This run uses the ASAP7 PDK with modified .lib files. The gates' delay, capacitance and power values were changed, so the results differ from those of the original ASAP7. The other PDK files (.lef, .gds, wire RC) are unchanged.

**src/rtl/timing_recover.sv**
```systemverilog
// Video timing recovery: rebuilds row/col/pixel-valid from received syncs and
// data enable, and tracks lock against the expected active geometry.
module timing_recover #(
  parameter int unsigned H_ACTIVE    = 800,
  parameter int unsigned V_ACTIVE    = 600,
  parameter bit          SYNC_POL    = 1'b1,
  parameter int unsigned LOCK_FRAMES = 2
) (
  input  logic        clock,
  input  logic        reset,
  input  logic        hsync,
  input  logic        vsync,
  input  logic        vde,
  output logic [9:0]  row,
  output logic [9:0]  col,
  output logic        pix_valid,
  output logic        line_start,
  output logic        frame_start,
  output logic        locked,
  output logic        err_width,
  output logic        err_height,
  output logic [15:0] frame_count
);

  localparam int unsigned CNT_W  = 10;
  localparam int unsigned LEN_W  = 11;
  localparam int unsigned GOOD_W = 3;
  localparam int unsigned FC_W   = 16;

  localparam logic [CNT_W-1:0]  CNT_MAX   = '1;
  localparam logic [LEN_W-1:0]  H_LEN     = LEN_W'(H_ACTIVE);
  localparam logic [LEN_W-1:0]  V_LEN     = LEN_W'(V_ACTIVE);
  localparam logic [GOOD_W-1:0] GOOD_NEED = GOOD_W'(LOCK_FRAMES);

  typedef enum logic [1:0] {
    SEARCH  = 2'd0,
    MEASURE = 2'd1,
    LOCKED  = 2'd2
  } state_t;

  state_t            state;
  logic [GOOD_W-1:0] good_cnt;
  logic              frame_bad;

  logic hs_q1, vs_q1, de_q1;
  logic hs_q2, vs_q2, de_q2;

  logic             hs_edge, vs_edge, de_rise, de_fall;
  logic             checking, width_bad, height_bad, frame_ok;
  logic [LEN_W-1:0] line_len, lines_done;

  // Edge detection and geometry checks on the registered input stage
  always_comb begin
    hs_edge    = hs_q1 & ~hs_q2;
    vs_edge    = vs_q1 & ~vs_q2;
    de_rise    = de_q1 & ~de_q2;
    de_fall    = ~de_q1 & de_q2;
    checking   = (state != SEARCH);
    line_len   = LEN_W'(col) + LEN_W'(1);
    lines_done = LEN_W'(row) + LEN_W'(de_fall);
    width_bad  = de_fall && (line_len != H_LEN);
    height_bad = (lines_done != V_LEN);
    frame_ok   = !frame_bad && !width_bad && !height_bad;
  end

  always_ff @(posedge clock or posedge reset) begin
    if (reset) begin
      hs_q1       <= 1'b0;
      vs_q1       <= 1'b0;
      de_q1       <= 1'b0;
      hs_q2       <= 1'b0;
      vs_q2       <= 1'b0;
      de_q2       <= 1'b0;
      row         <= '0;
      col         <= '0;
      pix_valid   <= 1'b0;
      line_start  <= 1'b0;
      frame_start <= 1'b0;
      locked      <= 1'b0;
      err_width   <= 1'b0;
      err_height  <= 1'b0;
      frame_count <= '0;
      frame_bad   <= 1'b0;
      good_cnt    <= '0;
      state       <= SEARCH;
    end else begin
      // Syncs are normalised to active-high before the edge detector
      hs_q1 <= hsync ~^ SYNC_POL;
      vs_q1 <= vsync ~^ SYNC_POL;
      de_q1 <= vde;
      hs_q2 <= hs_q1;
      vs_q2 <= vs_q1;
      de_q2 <= de_q1;

      line_start  <= hs_edge;
      frame_start <= vs_edge;
      pix_valid   <= de_q1 && checking;
      err_width   <= checking && width_bad;
      err_height  <= checking && vs_edge && height_bad;
      locked      <= (state == LOCKED);

      if (de_q1) begin
        if (de_rise)              col <= '0;
        else if (col != CNT_MAX)  col <= col + CNT_W'(1);
      end

      // A vsync edge wins over a coincident line end
      if (vs_edge)                        row <= '0;
      else if (de_fall && row != CNT_MAX) row <= row + CNT_W'(1);

      if (vs_edge)        frame_bad <= 1'b0;
      else if (width_bad) frame_bad <= 1'b1;

      case (state)
        SEARCH: begin
          if (vs_edge) begin
            state    <= MEASURE;
            good_cnt <= '0;
          end
        end
        MEASURE: begin
          if (vs_edge) begin
            if (!frame_ok) begin
              good_cnt <= '0;
            end else if (good_cnt + GOOD_W'(1) == GOOD_NEED) begin
              state       <= LOCKED;
              good_cnt    <= '0;
              frame_count <= '0;
            end else begin
              good_cnt <= good_cnt + GOOD_W'(1);
            end
          end
        end
        LOCKED: begin
          if (width_bad || (vs_edge && height_bad)) state       <= SEARCH;
          else if (vs_edge)                         frame_count <= frame_count + FC_W'(1);
        end
        default: state <= SEARCH;
      endcase
    end
  end

endmodule

```
**config.mk**
```make
export PLATFORM = asap7
export DESIGN_NAME = timing_recover
export DESIGN_NICKNAME = d
export VERILOG_FILES = /design/src/rtl/timing_recover.sv
export SDC_FILE = /design/constraint.sdc
export NUM_CORES = 1
export LEC_CHECK = 0
export BC_NLDM_LIB_FILES = /design/modified/asap7sc7p5t_AO_RVT_FF_nldm_211120.lib /design/modified/asap7sc7p5t_INVBUF_RVT_FF_nldm_220122.lib /design/modified/asap7sc7p5t_OA_RVT_FF_nldm_211120.lib /design/modified/asap7sc7p5t_SIMPLE_RVT_FF_nldm_211120.lib /design/modified/asap7sc7p5t_SEQ_RVT_FF_nldm_220123.lib
export BUFFER_PORTS_ARGS = -buffer_cell BUFx2_ASAP7_75t_R
export CORE_UTILIZATION = 33
export CORNER = BC
export CTS_CLUSTER_SIZE = 10
export DETAILED_ROUTE_END_ITERATION = 6
export PLACE_DENSITY = 0.56
export SETUP_SLACK_MARGIN = 30.0
export SLEW_MARGIN = 20
export SYNTH_ARGS = -nofsm -noshare
export SYNTH_HDL_FRONTEND = slang
export SYNTH_SLANG_ARGS = --single-unit
```
**constraint.sdc**
```tcl
# times in ps, capacitances in fF
create_clock -name clock -period 767 [get_ports clock]
set_input_delay 153.4 -clock clock [delete_from_list [all_inputs] [get_ports clock]]
set_output_delay 153.4 -clock clock [all_outputs]
set_load 2 [all_outputs]
```
**asap7_excerpts/config.mk**
```make
# From asap7/config.mk (excerpt)
# The design's config.mk overrides what is set with ?=.
export DONT_USE_CELLS          = *x1p*_ASAP7* *xp*_ASAP7*
export DONT_USE_CELLS          += SDF* ICG*
export IO_PLACER_H             ?= M4
export IO_PLACER_V             ?= M5
export MIN_ROUTING_LAYER       ?= M2
export MIN_CLK_ROUTING_LAYER   ?= M4
export MAX_ROUTING_LAYER       ?= M7
```
**asap7_excerpts/tech.lef**
```lef
# From asap7/lef/asap7_tech_1x_201209.lef (excerpt)
LAYER M1
  TYPE ROUTING ;
  DIRECTION VERTICAL ;
  PITCH 0.036 ;
  WIDTH 0.018 ;
END M1
LAYER M2
  TYPE ROUTING ;
  DIRECTION HORIZONTAL ;
  WIDTH 0.018 ;
  PITCH 0.045 0.036 ;
END M2
LAYER M3
  TYPE ROUTING ;
  DIRECTION VERTICAL ;
  PITCH 0.036 ;
  WIDTH 0.018 ;
END M3
LAYER M4
  TYPE ROUTING ;
  DIRECTION HORIZONTAL ;
  PITCH 0.048 ;
  WIDTH 0.024 ;
END M4
LAYER M5
  TYPE ROUTING ;
  DIRECTION VERTICAL ;
  PITCH 0.048 ;
  WIDTH 0.024 ;
END M5
LAYER M6
  TYPE ROUTING ;
  DIRECTION HORIZONTAL ;
  PITCH 0.064 ;
  WIDTH 0.032 ;
END M6
LAYER M7
  TYPE ROUTING ;
  DIRECTION VERTICAL ;
  PITCH 0.064 ;
  WIDTH 0.032 ;
  TYPE ROUTING ;
  DIRECTION VERTICAL ;
END M7
# From asap7/lef/asap7sc7p5t_28_R_1x_220121a.lef (excerpt)
SITE asap7sc7p5t
  CLASS CORE ;
  SIZE 0.054 BY 0.270 ;
END asap7sc7p5t
```
**asap7_excerpts/setRC.tcl**
```tcl
# From asap7/setRC.tcl (excerpt)
# Resistance in kohm and capacitance in fF, per um of wire. Final timing uses extracted values instead.
set_layer_rc -layer M2 -resistance 4.62311E-02 -capacitance 1.84542E-01
set_layer_rc -layer M3 -resistance 3.63251E-02 -capacitance 1.53955E-01
set_layer_rc -layer M4 -resistance 2.03083E-02 -capacitance 1.89434E-01
set_layer_rc -layer M5 -resistance 1.93005E-02 -capacitance 1.71593E-01
set_layer_rc -layer M6 -resistance 1.18619E-02 -capacitance 1.76146E-01
set_layer_rc -layer M7 -resistance 1.25311E-02 -capacitance 1.47030E-01
set_wire_rc -signal -resistance 3.23151E-02 -capacitance 1.73323E-01
set_wire_rc -clock -resistance 5.13971E-02 -capacitance 1.44549E-01
```
**asap7_excerpts/modified/cells.lib**
```liberty
/* modified .lib (not the original values) */
/* Excerpt of the modified library that the flow read. It holds, for a selection of cell families,
   the type with the most instances after synthesis of run 1. Some cells of the worst setup path
   after synthesis of run 1 are included. Some of that path's arcs have their delay table, with only
   the index points near the path's slews and loads. Where several tables fit an arc's edges, the
   slowest sets its delay; tables that set no delay on this path are left out. The other tables are
   samples, cut to their first index points. All files have the units and conditions of the first.
   Everything else is left out. */
/* /design/modified/asap7sc7p5t_AO_RVT_FF_nldm_211120.lib (modified) */
library (asap7sc7p5t_AO_RVT_FF_nldm_211120) {
  delay_model : table_lookup;
  capacitive_load_unit (1,ff);
  leakage_power_unit : "1pW";
  time_unit : "1ps";
  voltage_unit : "1V";
  nom_voltage : 0.77;
  lu_table_template (delay_template_7x7_x1) {
    variable_1 : input_net_transition;
    variable_2 : total_output_net_capacitance;
  }
  cell (AOI21x1_ASAP7_75t_R) {
    area : 0.11664;
    leakage_power () {
      value : 88.8719;
    }
    pin (Y) {
      direction : output;
      function : "(!A1 * !B) + (!A2 * !B)";
      timing () {
        related_pin : "A1";
        timing_sense : negative_unate;
        timing_type : combinational;
        cell_rise (delay_template_7x7_x1) {
          index_1 ("5, 10");
          index_2 ("0.36, 0.72");
          values ( \
            "9.13125, 10.7167", \
            "10.5698, 12.3323" \
          );
        }
      }
    }
    pin (A1) {
      direction : input;
      capacitance : 0.917445;
      rise_capacitance : 0.905227;
      fall_capacitance : 0.917445;
    }
    pin (A2) {
      direction : input;
      capacitance : 0.80643;
      rise_capacitance : 0.805742;
      fall_capacitance : 0.80643;
    }
    pin (B) {
      direction : input;
      capacitance : 0.918799;
      rise_capacitance : 0.918799;
      fall_capacitance : 0.916956;
    }
  }
}
/* /design/modified/asap7sc7p5t_INVBUF_RVT_FF_nldm_220122.lib (modified) */
library (asap7sc7p5t_INVBUF_RVT_FF_nldm_211120) {
  lu_table_template (delay_template_7x7_x1) {
    variable_1 : input_net_transition;
    variable_2 : total_output_net_capacitance;
  }
  power_lut_template (power_template_7x7_x1) {
    variable_1 : input_transition_time;
    variable_2 : total_output_net_capacitance;
  }
  cell (BUFx2_ASAP7_75t_R) {
    area : 0.0729;
    leakage_power () {
      value : 196.572;
    }
    pin (Y) {
      direction : output;
      function : "A";
    }
    pin (A) {
      direction : input;
      capacitance : 0.473174;
      rise_capacitance : 0.473174;
      fall_capacitance : 0.472899;
    }
  }
  cell (BUFx4f_ASAP7_75t_R) {
    area : 0.11664;
    pin (Y) {
      direction : output;
      function : "A";
      timing () {
        related_pin : "A";
        timing_sense : positive_unate;
        timing_type : combinational;
        cell_rise (delay_template_7x7_x1) {
          index_1 ("20, 40");
          index_2 ("5.76, 11.52");
          values ( \
            "20.8847, 25.4317", \
            "24.8805, 29.5284" \
          );
        }
      }
    }
    pin (A) {
      direction : input;
      capacitance : 0.893759;
      rise_capacitance : 0.893759;
      fall_capacitance : 0.8933;
    }
  }
  cell (INVx1_ASAP7_75t_R) {
    area : 0.04374;
    leakage_power () {
      value : 39.1394;
    }
    pin (Y) {
      direction : output;
      function : "!A";
      timing () {
        related_pin : "A";
        timing_sense : negative_unate;
        timing_type : combinational;
        cell_rise (delay_template_7x7_x1) {
          index_1 ("5, 10, 20");
          index_2 ("0.72, 1.44, 2.88");
          values ( \
            "5.71435, 7.88715, 12.1418", \
            "7.34051, 9.73738, 13.9729", \
            "9.64184, 12.8256, 17.8425" \
          );
        }
      }
      internal_power () {
        related_pin : "A";
        rise_power (power_template_7x7_x1) {
          index_1 ("5, 10, 20");
          index_2 ("0.72, 1.44, 2.88");
          values ( \
            "0.151431, 0.15596, 0.159676", \
            "0.145802, 0.148527, 0.151286", \
            "0.147768, 0.148833, 0.149721" \
          );
        }
      }
    }
    pin (A) {
      direction : input;
      capacitance : 0.451253;
      rise_capacitance : 0.451227;
      fall_capacitance : 0.451253;
    }
  }
}
/* /design/modified/asap7sc7p5t_OA_RVT_FF_nldm_211120.lib (modified) */
library (asap7sc7p5t_OA_RVT_FF_nldm_211120) {
  lu_table_template (delay_template_7x7_x1) {
    variable_1 : input_net_transition;
    variable_2 : total_output_net_capacitance;
  }
  power_lut_template (power_template_7x7_x1) {
    variable_1 : input_transition_time;
    variable_2 : total_output_net_capacitance;
  }
  cell (OAI21x1_ASAP7_75t_R) {
    area : 0.11664;
    leakage_power () {
      value : 96.1533;
    }
    pin (Y) {
      direction : output;
      function : "(!A1 * !A2) + (!B)";
      timing () {
        related_pin : "B";
        timing_sense : negative_unate;
        timing_type : combinational;
        when : "(!A1 * A2)";
        cell_fall (delay_template_7x7_x1) {
          index_1 ("20, 40");
          index_2 ("0.72, 1.44, 2.88");
          values ( \
            "13.7313, 16.6692, 21.6314", \
            "17.1894, 21.0249, 27.4871" \
          );
        }
      }
      internal_power () {
        related_pin : "B";
        when : "(!A1 * A2)";
        rise_power (power_template_7x7_x1) {
          index_1 ("5, 10");
          index_2 ("0.72, 1.44");
          values ( \
            "0.56938, 0.58039", \
            "0.55619, 0.562834" \
          );
        }
      }
    }
    pin (A1) {
      direction : input;
      capacitance : 1.07811;
      rise_capacitance : 1.07811;
      fall_capacitance : 1.06568;
    }
    pin (A2) {
      direction : input;
      capacitance : 0.93866;
      rise_capacitance : 0.937521;
      fall_capacitance : 0.93866;
    }
    pin (B) {
      direction : input;
      capacitance : 1.19963;
      rise_capacitance : 1.19909;
      fall_capacitance : 1.19963;
    }
  }
}
/* /design/modified/asap7sc7p5t_SIMPLE_RVT_FF_nldm_211120.lib (modified) */
library (asap7sc7p5t_SIMPLE_RVT_FF_nldm_250407) {
  lu_table_template (delay_template_7x7) {
    variable_1 : input_net_transition;
    variable_2 : total_output_net_capacitance;
  }
  cell (AND3x1_ASAP7_75t_R) {
    area : 0.08748;
    cell_leakage_power : 106.396;
    leakage_power () {
      value : 106.396;
    }
    pin (Y) {
      direction : output;
      function : "(A * B * C)";
      timing () {
        related_pin : "C";
        timing_sense : positive_unate;
        timing_type : combinational;
        cell_rise (delay_template_7x7) {
          index_1 ("10, 20, 40");
          index_2 ("1.44, 2.88");
          values ( \
            "25.7094, 31.3222", \
            "27.2306, 32.8585", \
            "29.4986, 35.2222" \
          );
        }
      }
    }
    pin (A) {
      direction : input;
      capacitance : 0.659855;
      rise_capacitance : 0.658946;
      fall_capacitance : 0.659855;
    }
    pin (B) {
      direction : input;
      capacitance : 0.618571;
      rise_capacitance : 0.618571;
      fall_capacitance : 0.607289;
    }
    pin (C) {
      direction : input;
      capacitance : 0.651871;
      rise_capacitance : 0.651871;
      fall_capacitance : 0.639813;
    }
  }
  cell (NAND2x1_ASAP7_75t_R) {
    area : 0.08748;
    cell_leakage_power : 154.078;
    leakage_power () {
      value : 154.078;
    }
    pin (Y) {
      direction : output;
      function : "(!A) + (!B)";
      timing () {
        related_pin : "A";
        timing_sense : negative_unate;
        timing_type : combinational;
        cell_rise (delay_template_7x7) {
          index_1 ("5, 10");
          index_2 ("0.72, 1.44, 2.88");
          values ( \
            "7.28964, 9.17177, 12.8303", \
            "8.83034, 10.7237, 14.4072" \
          );
        }
      }
    }
    pin (A) {
      direction : input;
      capacitance : 1.00345;
      rise_capacitance : 1.00345;
      fall_capacitance : 0.972138;
    }
    pin (B) {
      direction : input;
      capacitance : 1.00491;
      rise_capacitance : 1.00341;
      fall_capacitance : 1.00491;
    }
  }
  cell (NOR2x1_ASAP7_75t_R) {
    area : 0.08748;
    cell_leakage_power : 60.5522;
    leakage_power () {
      value : 60.5522;
    }
    pin (Y) {
      direction : output;
      function : "(!A * !B)";
      timing () {
        related_pin : "A";
        timing_sense : negative_unate;
        timing_type : combinational;
        cell_rise (delay_template_7x7) {
          index_1 ("5, 10, 20");
          index_2 ("0.72, 1.44");
          values ( \
            "10.0907, 12.9001", \
            "11.9032, 14.8023", \
            "14.2383, 17.6948" \
          );
        }
      }
    }
    pin (A) {
      direction : input;
      capacitance : 0.91513;
      rise_capacitance : 0.88431;
      fall_capacitance : 0.91513;
    }
    pin (B) {
      direction : input;
      capacitance : 0.92752;
      rise_capacitance : 0.92752;
      fall_capacitance : 0.925873;
    }
  }
  cell (OR3x1_ASAP7_75t_R) {
    area : 0.08748;
    cell_leakage_power : 129.596;
    leakage_power () {
      value : 129.596;
    }
    pin (Y) {
      direction : output;
      function : "(A) + (B) + (C)";
      timing () {
        related_pin : "A";
        timing_sense : positive_unate;
        timing_type : combinational;
        cell_fall (delay_template_7x7) {
          index_1 ("10, 20, 40");
          index_2 ("1.44, 2.88, 5.76");
          values ( \
            "25.2711, 30.2122, 38.7849", \
            "28.5728, 33.5141, 42.0905", \
            "33.8401, 38.9087, 47.6588" \
          );
        }
      }
    }
    pin (A) {
      direction : input;
      capacitance : 0.431439;
      rise_capacitance : 0.431439;
      fall_capacitance : 0.430628;
    }
    pin (B) {
      direction : input;
      capacitance : 0.404703;
      rise_capacitance : 0.396964;
      fall_capacitance : 0.404703;
    }
    pin (C) {
      direction : input;
      capacitance : 0.426537;
      rise_capacitance : 0.417888;
      fall_capacitance : 0.426537;
    }
  }
  cell (TIEHIx1_ASAP7_75t_R) {
    area : 0.04374;
    cell_leakage_power : 1.56537;
    leakage_power () {
      value : 1.56537;
    }
    pin (H) {
      direction : output;
      function : "1";
    }
  }
  cell (XNOR2x2_ASAP7_75t_R) {
    area : 0.16038;
    cell_leakage_power : 263.964;
    leakage_power () {
      value : 263.964;
    }
    pin (Y) {
      direction : output;
      function : "(A * B) + (!A * !B)";
      timing () {
        related_pin : "B";
        timing_sense : non_unate;
        timing_type : combinational;
        cell_rise (delay_template_7x7) {
          index_1 ("10, 20, 40");
          index_2 ("1.44, 2.88, 5.76");
          values ( \
            "23.7053, 26.1754, 30.6083", \
            "26.5767, 29.0452, 33.4815", \
            "30.5026, 32.9736, 37.4122" \
          );
        }
      }
    }
    pin (A) {
      direction : input;
      capacitance : 0.714278;
      rise_capacitance : 0.710048;
      fall_capacitance : 0.714278;
    }
    pin (B) {
      direction : input;
      capacitance : 0.669464;
      rise_capacitance : 0.669464;
      fall_capacitance : 0.606023;
    }
  }
}
/* /design/modified/asap7sc7p5t_SEQ_RVT_FF_nldm_220123.lib (modified) */
library (asap7sc7p5t_SEQ_RVT_FF_nldm_220123) {
  lu_table_template (delay_template_7x7) {
    variable_1 : input_net_transition;
    variable_2 : total_output_net_capacitance;
  }
  power_lut_template (passive_power_template_7x1) {
    variable_1 : input_transition_time;
  }
  cell (DFFASRHQNx1_ASAP7_75t_R) {
    area : 0.37908;
    leakage_power () {
      value : 242.152;
    }
    pin (QN) {
      direction : output;
      function : "IQN";
      timing () {
        related_pin : "CLK";
        timing_sense : non_unate;
        timing_type : rising_edge;
        cell_fall (delay_template_7x7) {
          index_1 ("5, 10, 20");
          index_2 ("0.72, 1.44");
          values ( \
            "36.1572, 40.0363", \
            "37.6741, 41.5581", \
            "40.4482, 44.3262" \
          );
        }
      }
    }
    pin (CLK) {
      direction : input;
      capacitance : 0.377364;
      rise_capacitance : 0.377364;
      fall_capacitance : 0.377219;
      internal_power () {
        when : "(!D * !RESETN * !SETN * !QN)";
        rise_power (passive_power_template_7x1) {
          index_1 ("5, 10");
          values ( \
            "0.2676, 0.263728" \
          );
        }
      }
    }
    pin (D) {
      direction : input;
      capacitance : 0.467572;
      rise_capacitance : 0.467572;
      fall_capacitance : 0.465383;
    }
    pin (RESETN) {
      direction : input;
      capacitance : 0.602182;
      rise_capacitance : 0.602182;
      fall_capacitance : 0.600227;
    }
    pin (SETN) {
      direction : input;
      capacitance : 0.873345;
      rise_capacitance : 0.871582;
      fall_capacitance : 0.873345;
    }
    ff (IQN,IQNN) {
      clear : "!SETN";
      clocked_on : "CLK";
      next_state : "!D";
      preset : "!RESETN";
    }
  }
}
```
Results with the modified .lib:
### Word level (Yosys, flattened, before mapping)

Cells that the tools add are included.

| word-level totals | value |
|---|---|
| word-level logic and storage cells | 93 |
| output and inout bits | 42 |
| bits in registers | 54 |

| operators by class | value |
|---|---|
| add/subtract/negate cells | 6 |
| bitwise operators | 8 |
| equal/unequal tests | 14 |
| multiplexer cells | 23 |
| reduce and logical (&&, ||, !) cells | 24 |

Operators with widths:

| cell | count |
|---|---|
| two-way mux 16 bit | 5 |
| two-way mux 10 bit | 4 |
| case mux 16 bit (2 select lines) | 1 |
| != test 11 x 10 -> 1 bit (second input constant) | 2 |
| adder 10 x 1 -> 10 bit (second input constant) | 2 |
| != test 10 bit (second input constant) | 2 |
| adder 16 x 1 -> 16 bit (second input constant) | 1 |
| two-way mux 3 bit | 4 |
| != test 2 bit (second input constant) | 6 |
| nonzero test 2 bit | 6 |
| adder 10 x 1 -> 11 bit | 1 |
| adder 10 x 1 -> 11 bit (second input constant) | 1 |
| two-way mux 2 bit | 5 |
| logical AND 1 bit | 9 |
| case mux 2 bit (3 select lines) | 1 |
| case mux 3 bit (2 select lines) | 1 |
| AND reduction 6 bit | 1 |
| AND reduction 5 bit | 1 |
| AND 1 bit | 4 |
| inverter 1 bit | 4 |
| adder 3 x 1 -> 3 bit (second input constant) | 1 |
| == test 3 x 2 -> 1 bit (second input constant) | 1 |
| logical NOT 1 bit | 3 |
| AND reduction 3 bit | 1 |
| 7 further kinds | 8 |

### Depth between registers and ports, before layout

Gate-level depths: netlist of run 1.

| depth | value |
|---|---|
| word-level depth | 9 |
| gate-level depth with buffers | 9 |
| depth with buffers taken out | 7 |

### Least setup slack after synthesis of run 1

No wires, ideal clock.

| path | value |
|---|---|
| path type | register to register |
| start | register row[2] |
| end | register frame_count[1] |
| arrival time | 289.5 ps |
| path buffers | 2 |
| library setup time | 5.7 ps |
| clock period less this slack | 295.2 ps |
| cell stages (with the launch flop) | 10 |
| data required time | 761.3 ps |
| slack | 471.8 ps |
| cell sequence | DFFASRHQNx1 -> BUFx3 -> OR3x1 -> OR5x1 -> XNOR2x2 -> AND3x1 -> AND4x2 -> BUFx4f -> OAI21x1 -> OA21x2 |

| on the way | value |
|---|---|
| cells in the longest elaborated chain, start to end | 6 |

Ends and longest elaborated chain:

| what | RTL line | source |
|---|---|---|
| start, declared | 14 | `output logic [9:0] row,` |
| start signal, assigned | 109 | `else if (de_fall && row != CNT_MAX) row <= row + CNT_W'(1);` |
| adder 10 x 1 -> 11 bit * | 60 | `lines_done = LEN_W'(row) + LEN_W'(de_fall);` |
| != test 11 x 10 -> 1 bit * | 62 | `height_bad = (lines_done != V_LEN);` |
| logical AND 1 bit or logical NOT 1 bit (tied branches) | 135, 63 |  |
| logical OR 1 bit or logical AND 1 bit (tied branches) | 135, 63 |  |
| != test 2 bit (no source line) | - |  |
| AND reduction 6 bit (no source line) * | - |  |
| end signal, assigned | 136 | `else if (vs_edge) frame_count <= frame_count + FC_W'(1);` |
| end, declared | 22 | `output logic [15:0] frame_count` |

Every way passes the cells marked *; elsewhere a longest branch is shown, timed or not.
A chain may end at the register's enable or synchronous reset.

### Worst setup path after layout of run 1

| path | value |
|---|---|
| start | register de_q1 |
| end | register frame_count[12] |

| on the way | value |
|---|---|
| cells in the longest elaborated chain, start to end | 8 |

Ends and longest elaborated chain:

| what | RTL line | source |
|---|---|---|
| start, declared | 45 | `logic hs_q1, vs_q1, de_q1;` |
| start signal, assigned | 90 | `de_q1 <= vde;` |
| inverter 1 bit * | 57 | `de_fall = ~de_q1 & de_q2;` |
| AND 1 bit * | 57 |  |
| adder 10 x 1 -> 11 bit or logical AND 1 bit (tied branches) | 60, 61 |  |
| != test 11 x 10 -> 1 bit or logical NOT 1 bit (tied branches) | 62, 63 |  |
| logical AND 1 bit (tied with other cells) | 135 | `if (width_bad \|\| (vs_edge && height_bad)) state <= SEARCH;` |
| logical OR 1 bit or logical AND 1 bit (tied branches) | 135, 63 |  |
| != test 2 bit (no source line) | - |  |
| AND reduction 6 bit (no source line) * | - |  |

Marks and branches as above.

### The excerpt's cells in the synthesized netlist of run 1

Instances and area:

| library cell | count | total area (um2) |
|---|---|---|
| INVx1 | 56 | 2.449 |
| DFFASRHQNx1 | 54 | 20.470 |
| NAND2x1 | 28 | 2.449 |
| OAI21x1 | 23 | 2.683 |
| OR3x1 | 21 | 1.837 |
| AND3x1 | 16 | 1.400 |
| NOR2x1 | 14 | 1.225 |
| BUFx2 | 10 | 0.729 |
| AOI21x1 | 7 | 0.816 |
| XNOR2x2 | 3 | 0.481 |
| BUFx4f | 1 | 0.117 |
| TIEHIx1 | 1 | 0.044 |
| types not in the excerpt (20) | 86 | 9.069 |
| all cells | 320 | 43.769 |

### Worst setup path after synthesis of run 1, arc by arc

No wires, ideal clock.

| launch | value |
|---|---|
| path type | register to register |
| clock arrival at the launching flip-flop | 0.0 ps |

Arcs:

| library cell | arc | edges | slew at the input (ps) | fanout | load capacitance (fF) | cell delay (ps) |
|---|---|---|---|---|---|---|
| DFFASRHQNx1 | CLK to QN | rise to fall | 0.0 | 1 | 0.57 | 33.8 |
| BUFx3 | A to Y | fall to fall | 13.2 | 7 | 4.55 | 20.0 |
| OR3x1 | A to Y | fall to fall | 12.2 | 3 | 1.66 | 26.7 |
| OR5x1 | E to Y | fall to fall | 15.6 | 3 | 2.07 | 44.8 |
| XNOR2x2 | B to Y | fall to rise | 21.8 | 2 | 1.50 | 27.0 |
| AND3x1 | C to Y | rise to rise | 10.3 | 4 | 2.31 | 29.2 |
| AND4x2 | C to Y | rise to rise | 23.5 | 7 | 4.27 | 43.5 |
| BUFx4f | A to Y | rise to rise | 27.1 | 10 | 9.79 | 25.5 |
| OAI21x1 | B to Y | rise to fall | 20.1 | 1 | 0.56 | 13.1 |
| OA21x2 | A2 to Y | fall to fall | 15.3 | 1 | 0.47 | 25.9 |

| at the end point | value |
|---|---|
| arrival time | 289.5 ps |
| data required time | 761.3 ps |
| slack | 471.8 ps |

Results with the modified .lib:
==> flow_summary.html, run 1 <==
<table>
<tr><th>Metric</th><th>Value</th></tr>
<tr><th colspan="2">Global routing</th></tr>
<tr><td>Total overflow reported by the global router</td><td>0</td></tr>
<tr><td>GRT Total Usage</td><td>0.0551</td></tr>
<tr><td>Global-route wire length before repair</td><td>roughly 1300 µm</td></tr>
<tr><td>Number of global-route vias before repair</td><td>approximately 2900</td></tr>
<tr><td>Pin count of the biggest net entering global routing</td><td>55</td></tr>
<tr><th colspan="2">Timing</th></tr>
<tr><td>Min Hold Slack</td><td>approximately 32 ps</td></tr>
<tr><td>Number of hold violations in the final report</td><td>0</td></tr>
<tr><td>Post-route fraction of the period consumed by the critical path</td><td>0.427</td></tr>
<tr><td>Worst-case clock skew</td><td>2.86 ps</td></tr>
<tr><td>Worst max-slew margin expressed relative to the limit</td><td>0.658</td></tr>
<tr><td>Final Max Tran Viols</td><td>0</td></tr>
<tr><td>Maximum frequency from static timing analysis</td><td>roughly 3.1 GHz</td></tr>
<tr><td>Actual transition at the worst max-transition pin</td><td>around 110 ps</td></tr>
<tr><td>Unrepaired setup endpoints after global routing</td><td>false</td></tr>
<tr><td>Min cycle time layout</td><td>approximately 330 ps</td></tr>
<tr><td>Number of setup violations in the final report</td><td>0</td></tr>
<tr><td>Sum of negative setup slack</td><td>0 ps</td></tr>
<tr><th colspan="2">Worst setup path</th></tr>
<tr><td>Signal arrival time at the worst endpoint</td><td>371 ps</td></tr>
<tr><td>CP cell instances</td><td>INVx2 &gt; OR3x1 &gt; AOI221x1 &gt; AND3x1 &gt; AND4x2 &gt; OA211x2 &gt; AOI21x1</td></tr>
<tr><td>Maximum fanout encountered on the critical timing path</td><td>16</td></tr>
<tr><td>Worst Path Class, Setup</td><td>flip-flop to flip-flop</td></tr>
<tr><td>Delay of the slowest cell on the worst path</td><td>approximately 70 ps</td></tr>
<tr><td>Critical path data required time</td><td>811 ps</td></tr>
<tr><td>Worst Setup End Kind</td><td>flip-flop</td></tr>
<tr><td>Element type at the critical path start</td><td>flip-flop</td></tr>
<tr><td>Slowest cell on the critical path</td><td>DFFASRHQNx1_ASAP7_75t_R</td></tr>
<tr><th colspan="2">Route</th></tr>
<tr><td>Per-cell routed wire length</td><td>around 1.6 µm</td></tr>
<tr><td>Total Wirelength</td><td>~780 µm</td></tr>
<tr><td>Number of violations reported at the end of detailed-routing iteration 0</td><td>66</td></tr>
<tr><td>Avg Vias per Cell</td><td>roughly 6.0</td></tr>
<tr><td>Number of iterations in the first detailed-routing pass</td><td>3</td></tr>
<tr><td>Count of nets left with antenna violations after detail routing</td><td>0</td></tr>
<tr><td>Vias post-DR</td><td>3003</td></tr>
<tr><td>Drt drc</td><td>0</td></tr>
<tr><th colspan="2">Yosys</th></tr>
<tr><td>Top post-synthesis cells by count</td><td>INVx1_ASAP7_75t_R (56), DFFASRHQNx1_ASAP7_75t_R (54), NAND2x1_ASAP7_75t_R (28)</td></tr>
<tr><td>Top cell type by total area after synthesis</td><td>DFFASRHQNx1_ASAP7_75t_R</td></tr>
<tr><td>Flop and latch count out of synthesis</td><td>54</td></tr>
<tr><td>Primary flip-flop cell chosen by synthesis mapping</td><td>DFFASRHQNx1_ASAP7_75t_R</td></tr>
<tr><td>Number of warnings reported in the yosys synthesis log</td><td>1</td></tr>
<tr><td>Syn Inst Count</td><td>320</td></tr>
<tr><td>Share of the yosys chip area belonging to registers</td><td>0.468</td></tr>
<tr><td>Yosys top cell area share</td><td>0.468</td></tr>
<tr><td>Share of synthesized registers carrying an async set or reset</td><td>1.00</td></tr>
<tr><td>Cell with the most instances after synthesis</td><td>INVx1_ASAP7_75t_R</td></tr>
<tr><td>Biggest area contributors in the synthesized netlist</td><td>DFFASRHQNx1_ASAP7_75t_R (47%), OAI21x1_ASAP7_75t_R (6.1%), INVx1_ASAP7_75t_R (5.6%)</td></tr>
<tr><td>Mean area per synthesized cell</td><td>0.137 µm²</td></tr>
<tr><td>Number of distinct library cells after synthesis</td><td>32</td></tr>
<tr><td>Post-synthesis instance area</td><td>approximately 44 µm²</td></tr>
<tr><th colspan="2">Floorplan</th></tr>
<tr><td>Core ar.</td><td>130 µm²</td></tr>
<tr><td>Number of standard-cell rows in the floorplan</td><td>42</td></tr>
<tr><td>Die Span Y</td><td>between 10 and 15 µm</td></tr>
<tr><td>Die W</td><td>13.5 µm</td></tr>
<tr><td>Die outline area</td><td>between 150 and 200 µm²</td></tr>
<tr><td>Starting density of the core</td><td>0.337</td></tr>
<tr><td>Number of placed I/O pins</td><td>47</td></tr>
<tr><th colspan="2">Power</th></tr>
<tr><td>Leakage power total</td><td>between 30 and 40 nW</td></tr>
<tr><td>Post-layout total power</td><td>between 0.1 and 0.15 mW</td></tr>
<tr><td>Power Density</td><td>approximately 2600 mW/mm²</td></tr>
<tr><td>Max VDD drop</td><td>1.21 mV</td></tr>
<tr><th colspan="2">CTS</th></tr>
<tr><td># Post-CTS Setup Buffers</td><td>0</td></tr>
<tr><td>Total number of H-tree levels</td><td>2</td></tr>
<tr><td>Cell chosen for the clock root</td><td>BUFx4_ASAP7_75t_R</td></tr>
<tr><td>Clock latency at the later pin of the worst-skew pair</td><td>around 49 ps</td></tr>
<tr><td>TritonCTS clock tree</td><td>done</td></tr>
<tr><td>Total of cells resized after clock tree synthesis</td><td>0</td></tr>
<tr><td>Number of sinks handled by clock tree synthesis</td><td>54</td></tr>
<tr><td>TritonCTS buffer count</td><td>5</td></tr>
<tr><td>CTS max path bufs</td><td>2</td></tr>
<tr><td>Hold-fix buffers at CTS</td><td>0</td></tr>
<tr><td>Clock transition at the registers of the reported paths</td><td>between 20 and 25 ps</td></tr>
<tr><th colspan="2">Final layout</th></tr>
<tr><td>Multi-input gate area</td><td>approximately 19 µm²</td></tr>
<tr><td>Post-layout instance area</td><td>52.1 µm²</td></tr>
<tr><td>Ratio of cells with drive above 1 in the final layout</td><td>0.264</td></tr>
<tr><td>Post-layout net count</td><td>approximately 420</td></tr>
<tr><td>Layout overhead on the synthesized area</td><td>19.1%</td></tr>
<tr><td>Core Util, Final</td><td>0.401</td></tr>
<tr><td>Count of inserted antenna diode cells</td><td>0</td></tr>
<tr><td>Total of fill cells in the finished design</td><td>674</td></tr>
<tr><td>Seq. cell area</td><td>approximately 20 µm²</td></tr>
<tr><th colspan="2">Hold path</th></tr>
<tr><td>Worst hold-check path type</td><td>flip-flop to flip-flop</td></tr>
<tr><th colspan="2">Flow run</th></tr>
<tr><td>Maximum capacitance violations</td><td>0</td></tr>
<tr><th colspan="2">Run status</th></tr>
<tr><td>Status</td><td>complete, no violations</td></tr>
<tr><th colspan="2">Place</th></tr>
<tr><td>Buffers on Ports</td><td>46</td></tr>
<tr><td>Half-perimeter wire length after placement</td><td>around 560 µm</td></tr>
<tr><td>GP Congestion</td><td>around 0.55</td></tr>
<tr><td>Placed Area</td><td>between 50 and 60 µm²</td></tr>
</table>
## critical path, delay by kind of cell (launching register included)
family,cells,cell delay (ps)
buf+inv,1,23
compound gates,3,81
flops,1,70
simple gates,3,142
## cell type report
class,count,area share
Clock buffer,6,0.0182
Clock inverter,2,0.00839
Inverter,57,0.0481
Multi-Input combinational cell,193,0.374
Sequential cell,54,0.393
Tap cell,84,0.0470
Tie cell,54,0.0453
Timing Repair Buffer,47,0.0660
## per-stage QoR
stage               setup slack, ps  std cells
floorplan                       472        373
global placement                447        489
detailed placement              443        489
CTS                             441        497
global route                    427        497
finish                          440        497
## metal layers
metal	vias up	track usage	routed length, µm
M1	1174	-	-
M2	1668	0.131	331
M3	137	0.102	362
M4	24	0.0190	60
M5	0	0.0208	26
M6	0	0	0
M7	-	0	0
## cells in the final DEF (no fill, tap or decap), types with 8 or more instances in the layout
master	n
BUFx2_ASAP7_75t_R	46
AND3x1_ASAP7_75t_R	16
OA21x2_ASAP7_75t_R	18
NAND2x1_ASAP7_75t_R	28
OR3x1_ASAP7_75t_R	21
AND2x2_ASAP7_75t_R	13
TIEHIx1_ASAP7_75t_R	54
OR2x2_ASAP7_75t_R	11
INVx1_ASAP7_75t_R	56
DFFASRHQNx1_ASAP7_75t_R	54
OAI21x1_ASAP7_75t_R	23
OR4x1_ASAP7_75t_R	8
NOR2x1_ASAP7_75t_R	14
## path summary, 6_finish.rpt
kind,depth (start not counted),start,end,slack [ps]
max,7,de_q1$_DFF_PP0_,frame_count[12]$_DFFE_PP0P_,440
min,1,hs_q1$_DFF_PP0_,hs_q2$_DFF_PP0_,32
max reg2reg,7,de_q1$_DFF_PP0_,frame_count[12]$_DFFE_PP0P_,440
min reg2reg,1,hs_q1$_DFF_PP0_,hs_q2$_DFF_PP0_,32
max in group asynchronous,3,reset,col[7]$_DFFE_PP0P_,603
min in group asynchronous,3,reset,col[1]$_DFFE_PP0P_,139
## kinds of logic after synthesis
group                  after synthesis  synth area share
AO/OA/AOI/OAI                       68             0.180
XOR/XNOR                             3            0.0110
buffers and inverters               72            0.0859
flip-flops                          54             0.468
other                                1          0.000999
AND/OR/NAND/NOR                    122             0.254
## registers in the layout, summed over array words and instances (netlist names), 2 cells and up
register,flops
row,10
frame_count,16
col,10
state,2
good_cnt,3
## power by group
part           internal (mW)  switching, mW
clock                 0.0310         0.0306
combinational        0.00665        0.00997
sequential            0.0545        0.00322
No activity file was read; power rests on OpenSTA's default activity.
==> run 2: changes to the inputs <==
- ABC_AREA: default -> 1
- PLACE_DENSITY: 0.56 -> 0.55
- clock period: 767 -> 320 ps (I/O delays scaled with it)
Results with the modified .lib:
==> run 2 against run 1 <==
Wire length increased by 31%. Clock power rose by 77%. Flip-flop and latch count unchanged. First-iteration DRC count down 15%. Die area grew 27%. Worst hold slack worse by 20 ps. Non-clock buffer count is 37 higher. Critical endpoint unchanged.
==> flow_summary.html, run 2 <==
<table>
<tr><th>Metric</th><th>Value</th></tr>
<tr><th colspan="2">Run status</th></tr>
<tr><td>Status</td><td>complete, no violations</td></tr>
<tr><th colspan="2">Final layout</th></tr>
<tr><td>Largest registers</td><td>frame_count: 16 flops, col: 10 flops, row: 10 flops</td></tr>
<tr><td>Ratio of cells with drive above 1 in the final layout</td><td>0.298</td></tr>
<tr><td>Flip-flop count of the largest register after layout</td><td>16</td></tr>
<tr><td>Most common cell after layout, fill and taps aside</td><td>NAND2x1_ASAP7_75t_R</td></tr>
<tr><td>Leading cell types in the layout, fill and taps excluded</td><td>NAND2x1_ASAP7_75t_R (102), INVx1_ASAP7_75t_R (92), DFFASRHQNx1_ASAP7_75t_R (54), TIEHIx1_ASAP7_75t_R (54), BUFx2_ASAP7_75t_R (46)</td></tr>
<tr><td>Count of inserted antenna diode cells</td><td>0</td></tr>
<tr><td>Post-layout net count</td><td>roughly 600</td></tr>
<tr><td>Layout overhead on the synthesized area</td><td>20.4%</td></tr>
<tr><td>Largest register by flop count</td><td>frame_count</td></tr>
<tr><th colspan="2">Power</th></tr>
<tr><td>Power Density</td><td>7120 mW/mm²</td></tr>
<tr><td>Switching power share of the total</td><td>0.457</td></tr>
<tr><td>Clk pwr share</td><td>0.220</td></tr>
<tr><td>Leakage power total</td><td>around 69 nW</td></tr>
<tr><td>Max VDD drop</td><td>approximately 2.3 mV</td></tr>
<tr><td>Relative contribution of sequential cells to total power</td><td>0.351</td></tr>
<tr><td>Relative contribution of combinational cells to total power</td><td>0.429</td></tr>
<tr><td>Design internal power</td><td>0.269 mW</td></tr>
<tr><td>NetSw</td><td>about 0.23 mW</td></tr>
<tr><th colspan="2">Yosys</th></tr>
<tr><td>Share of the yosys chip area belonging to registers</td><td>0.354</td></tr>
<tr><td>Share of synthesized registers carrying an async set or reset</td><td>1.00</td></tr>
<tr><td>Number of warnings reported in the yosys synthesis log</td><td>1</td></tr>
<tr><td>Yosys top cell area share</td><td>0.354</td></tr>
<tr><td>Cell with the most instances after synthesis</td><td>NAND2x1_ASAP7_75t_R</td></tr>
<tr><td>Number of distinct library cells after synthesis</td><td>34</td></tr>
<tr><td>Top post-synthesis cells by count</td><td>NAND2x1_ASAP7_75t_R (105), INVx1_ASAP7_75t_R (91), DFFASRHQNx1_ASAP7_75t_R (54)</td></tr>
<tr><td>Biggest area contributors in the synthesized netlist</td><td>DFFASRHQNx1_ASAP7_75t_R (35%), NAND2x1_ASAP7_75t_R (16%), NAND3x1_ASAP7_75t_R (9.1%)</td></tr>
<tr><td>Top cell type by total area after synthesis</td><td>DFFASRHQNx1_ASAP7_75t_R</td></tr>
<tr><td>Post-synthesis instance area</td><td>57.9 µm²</td></tr>
<tr><td>Mean area per synthesized cell</td><td>~0.13 µm²</td></tr>
<tr><td>Primary flip-flop cell chosen by synthesis mapping</td><td>DFFASRHQNx1_ASAP7_75t_R</td></tr>
<tr><td>Syn Inst Count</td><td>between 400 and 500</td></tr>
<tr><td>Flop and latch count out of synthesis</td><td>54</td></tr>
<tr><th colspan="2">Timing</th></tr>
<tr><td>Sum of negative setup slack</td><td>0 ps</td></tr>
<tr><td>Number of hold violations in the final report</td><td>0</td></tr>
<tr><td>Actual transition at the worst max-transition pin</td><td>between 100 and 150 ps</td></tr>
<tr><td>Post-route fraction of the period consumed by the critical path</td><td>0.877</td></tr>
<tr><td>Worst max-slew margin expressed relative to the limit</td><td>0.572</td></tr>
<tr><td>Worst path setup slack after routing</td><td>about 39 ps</td></tr>
<tr><td>Min cycle time layout</td><td>between 200 and 300 ps</td></tr>
<tr><td>Number of setup violations in the final report</td><td>0</td></tr>
<tr><td>Maximum frequency from static timing analysis</td><td>3.56 GHz</td></tr>
<tr><td>Worst-case clock skew</td><td>4.48 ps</td></tr>
<tr><td>Unrepaired setup endpoints after global routing</td><td>true</td></tr>
<tr><td>Final Max Tran Viols</td><td>0</td></tr>
<tr><th colspan="2">Floorplan</th></tr>
<tr><td>Number of standard-cell rows in the floorplan</td><td>between 40 and 50</td></tr>
<tr><td>Starting density of the core</td><td>0.339</td></tr>
<tr><td>Die Span Y</td><td>roughly 15 µm</td></tr>
<tr><td>Core ar.</td><td>around 170 µm²</td></tr>
<tr><td>Number of placed I/O pins</td><td>between 40 and 50</td></tr>
<tr><td>Die W</td><td>roughly 15 µm</td></tr>
<tr><td>Die outline area</td><td>between 200 and 250 µm²</td></tr>
<tr><th colspan="2">Global routing</th></tr>
<tr><td>GR M4 Demand/Resource</td><td>0.0196</td></tr>
<tr><td>GRT Total Usage</td><td>0.0549</td></tr>
<tr><td>M3 capacity usage during global routing</td><td>0.111</td></tr>
<tr><td>Global-route track usage on M2</td><td>0.121</td></tr>
<tr><td>Number of global-route vias before repair</td><td>3595</td></tr>
<tr><td>Top Usage Layer GRT</td><td>M2</td></tr>
<tr><td>Global-route wire length before repair</td><td>between 1500 and 2000 µm</td></tr>
<tr><td>Total overflow reported by the global router</td><td>0</td></tr>
<tr><td>Pin count of the biggest net entering global routing</td><td>33</td></tr>
<tr><th colspan="2">Worst setup path</th></tr>
<tr><td>Delay of the slowest cell on the worst path</td><td>about 50 ps</td></tr>
<tr><td>CP cell instances</td><td>NOR2x1 &gt; NAND3x1 &gt; INVx2 &gt; NAND3x1 &gt; NOR2x1 &gt; NAND2x1 &gt; NOR2x2 &gt; NAND2x2 &gt; INVx2 &gt; NAND2x1 &gt; NAND2x1 &gt; INVx1 &gt; NAND2x1 &gt; INVx1 &gt; NAND2x1 &gt; NAND2x1</td></tr>
<tr><td>Cell seen most often among critical-path stages</td><td>NAND2x1_ASAP7_75t_R</td></tr>
<tr><td>Worst Path Class, Setup</td><td>flip-flop to flip-flop</td></tr>
<tr><td>Signal arrival time at the worst endpoint</td><td>~320 ps</td></tr>
<tr><td>Slowest cell on the critical path</td><td>DFFASRHQNx1_ASAP7_75t_R</td></tr>
<tr><td>Maximum fanout encountered on the critical timing path</td><td>4</td></tr>
<tr><td>Element type at the critical path start</td><td>flip-flop</td></tr>
<tr><td>Worst Setup End Kind</td><td>flip-flop</td></tr>
<tr><td>Critical path data required time</td><td>~360 ps</td></tr>
<tr><th colspan="2">Place</th></tr>
<tr><td>Pre-CTS setup slack</td><td>slightly below 30 ps</td></tr>
<tr><td>Buffers on Ports</td><td>46</td></tr>
<tr><td>GP Congestion</td><td>0.529</td></tr>
<tr><td>Half-perimeter wire length after placement</td><td>approximately 800 µm</td></tr>
<tr><th colspan="2">Hold path</th></tr>
<tr><td>Worst hold-check path type</td><td>primary input to flip-flop</td></tr>
<tr><th colspan="2">Route</th></tr>
<tr><td>Number of violations reported at the end of detailed-routing iteration 0</td><td>between 50 and 60</td></tr>
<tr><td>Total Wirelength</td><td>roughly 1000 µm</td></tr>
<tr><td>Drt drc</td><td>0</td></tr>
<tr><td>Avg Vias per Cell</td><td>5.59</td></tr>
<tr><td>Per-cell routed wire length</td><td>between 1 and 1.5 µm</td></tr>
<tr><td>Number of iterations in the first detailed-routing pass</td><td>3</td></tr>
<tr><td>Count of nets left with antenna violations after detail routing</td><td>0</td></tr>
<tr><td>Vias post-DR</td><td>between 3000 and 4000</td></tr>
<tr><th colspan="2">CTS</th></tr>
<tr><td>CTS max path bufs</td><td>2</td></tr>
<tr><td>TritonCTS buffer count</td><td>5</td></tr>
<tr><td>TritonCTS clock tree</td><td>done</td></tr>
<tr><td>Number of sinks handled by clock tree synthesis</td><td>54</td></tr>
<tr><td>Total number of H-tree levels</td><td>2</td></tr>
<tr><td>Clock latency at the later pin of the worst-skew pair</td><td>roughly 50 ps</td></tr>
<tr><td>Cell chosen for the clock root</td><td>BUFx4_ASAP7_75t_R</td></tr>
<tr><td>Clock transition at the registers of the reported paths</td><td>23 ps</td></tr>
<tr><th colspan="2">Flow run</th></tr>
<tr><td>Maximum capacitance violations</td><td>0</td></tr>
</table>
==> run 2: cell types whose count changed in the layout (fill, tap and decap cells not counted), sizes merged, moves of 10 or more <==
cell | previous run | this run
AO21 | 7 | 19
BUF | 53 | 89
INV | 58 | 116
NAND2 | 28 | 136
NAND3 | 2 | 35
NOR2 | 14 | 32
OA21 | 18 | 4
OAI21 | 23 | 11
OR2 | 11 | 1
OR3 | 21 | 2
==> run 2: critical path, delay by kind of cell, from the launching register on <==
family / cells / cell delay [ps]
and+or+nand+nor: 12 / 177
DFF: 1 / 50
buffers and inverters: 4 / 36
==> run 2: through the flow <==
step	hold slack [ps]	util	std cells	instance area [µm²]	total power, mW
global placement	32.0	0.384	645	65.5	0.366
detailed placement	32.9	0.384	645	65.5	0.367
global route	8.19	0.408	687	69.6	0.521
finish	11.9	0.408	687	69.6	0.496
floorplan	31.7	-	509	60.2	0.339
CTS	10.7	0.390	657	66.6	0.478
==> run 2: per-layer routing <==
| layer | part of all wire | wire length (µm) |
|---|---|---|
| M2 | 0.40 | 408 |
| M3 | 0.51 | 521 |
| M4 | 0.065 | 66 |
| M5 | 0.025 | 26 |
| M6 | 0 | 0 |
| M7 | 0 | 0 |
==> run 2: repair_timing <==
item,CTS,global route
resized for setup,0,6
gates cloned,0,1
endpoints found under the hold margin,0,0
setup buffers,4,29
pin swaps,1,18
hold buffers,0,0
endpoints found under the setup margin,12,15
==> run 2: layout make-up <==
type                       count  area [µm²]
sequential                    54        20.5
clock buffer                   5       0.510
tap                           96        2.80
tie                           54        2.36
timing repair inverter         1      0.0875
fill                         908         101
timing repair buffer          84        6.97
inverter                     112        5.44
clock inverter                 3       0.219
multi-input combinational    278        30.8
==> run 2: final timing paths <==
path | startpoint | end | slack, ps | depth (start not counted)
max | frame_count[0]$_DFFE_PP0P_ | frame_count[12]$_DFFE_PP0P_ | 39 | 16
min | vde | de_q1$_DFF_PP0_ | 12 | 1
max reg2reg | frame_count[0]$_DFFE_PP0P_ | frame_count[12]$_DFFE_PP0P_ | 39 | 16
min reg2reg | hs_q1$_DFF_PP0_ | hs_q2$_DFF_PP0_ | 33 | 1
max in group asynchronous | reset | row[7]$_DFFE_PP0P_ | 203 | 3
min in group asynchronous | reset | hs_q1$_DFF_PP0_ | 47 | 2
==> run 2: cells by family after synthesis <==
| logic type | count (synthesis) | synth area share |
|---|---|---|
| xor+xnor | 3 | 0.00832 |
| compound gates | 44 | 0.0796 |
| flops | 54 | 0.354 |
| simple gates | 231 | 0.440 |
| other cells | 1 | 0.000756 |
| buf+inv | 123 | 0.117 |
==> run 2: power groups by stage <==
stage / Sequential [mW] / Combinational [mW] / Clock, mW
2_1_floorplan: 0.172 / 0.167 / 0
3_3_place_gp: 0.180 / 0.186 / 0
3_5_place_dp: 0.180 / 0.187 / 0
4_1_cts: 0.175 / 0.190 / 0.113
5_1_grt: 0.176 / 0.225 / 0.120
6_report: 0.174 / 0.213 / 0.109
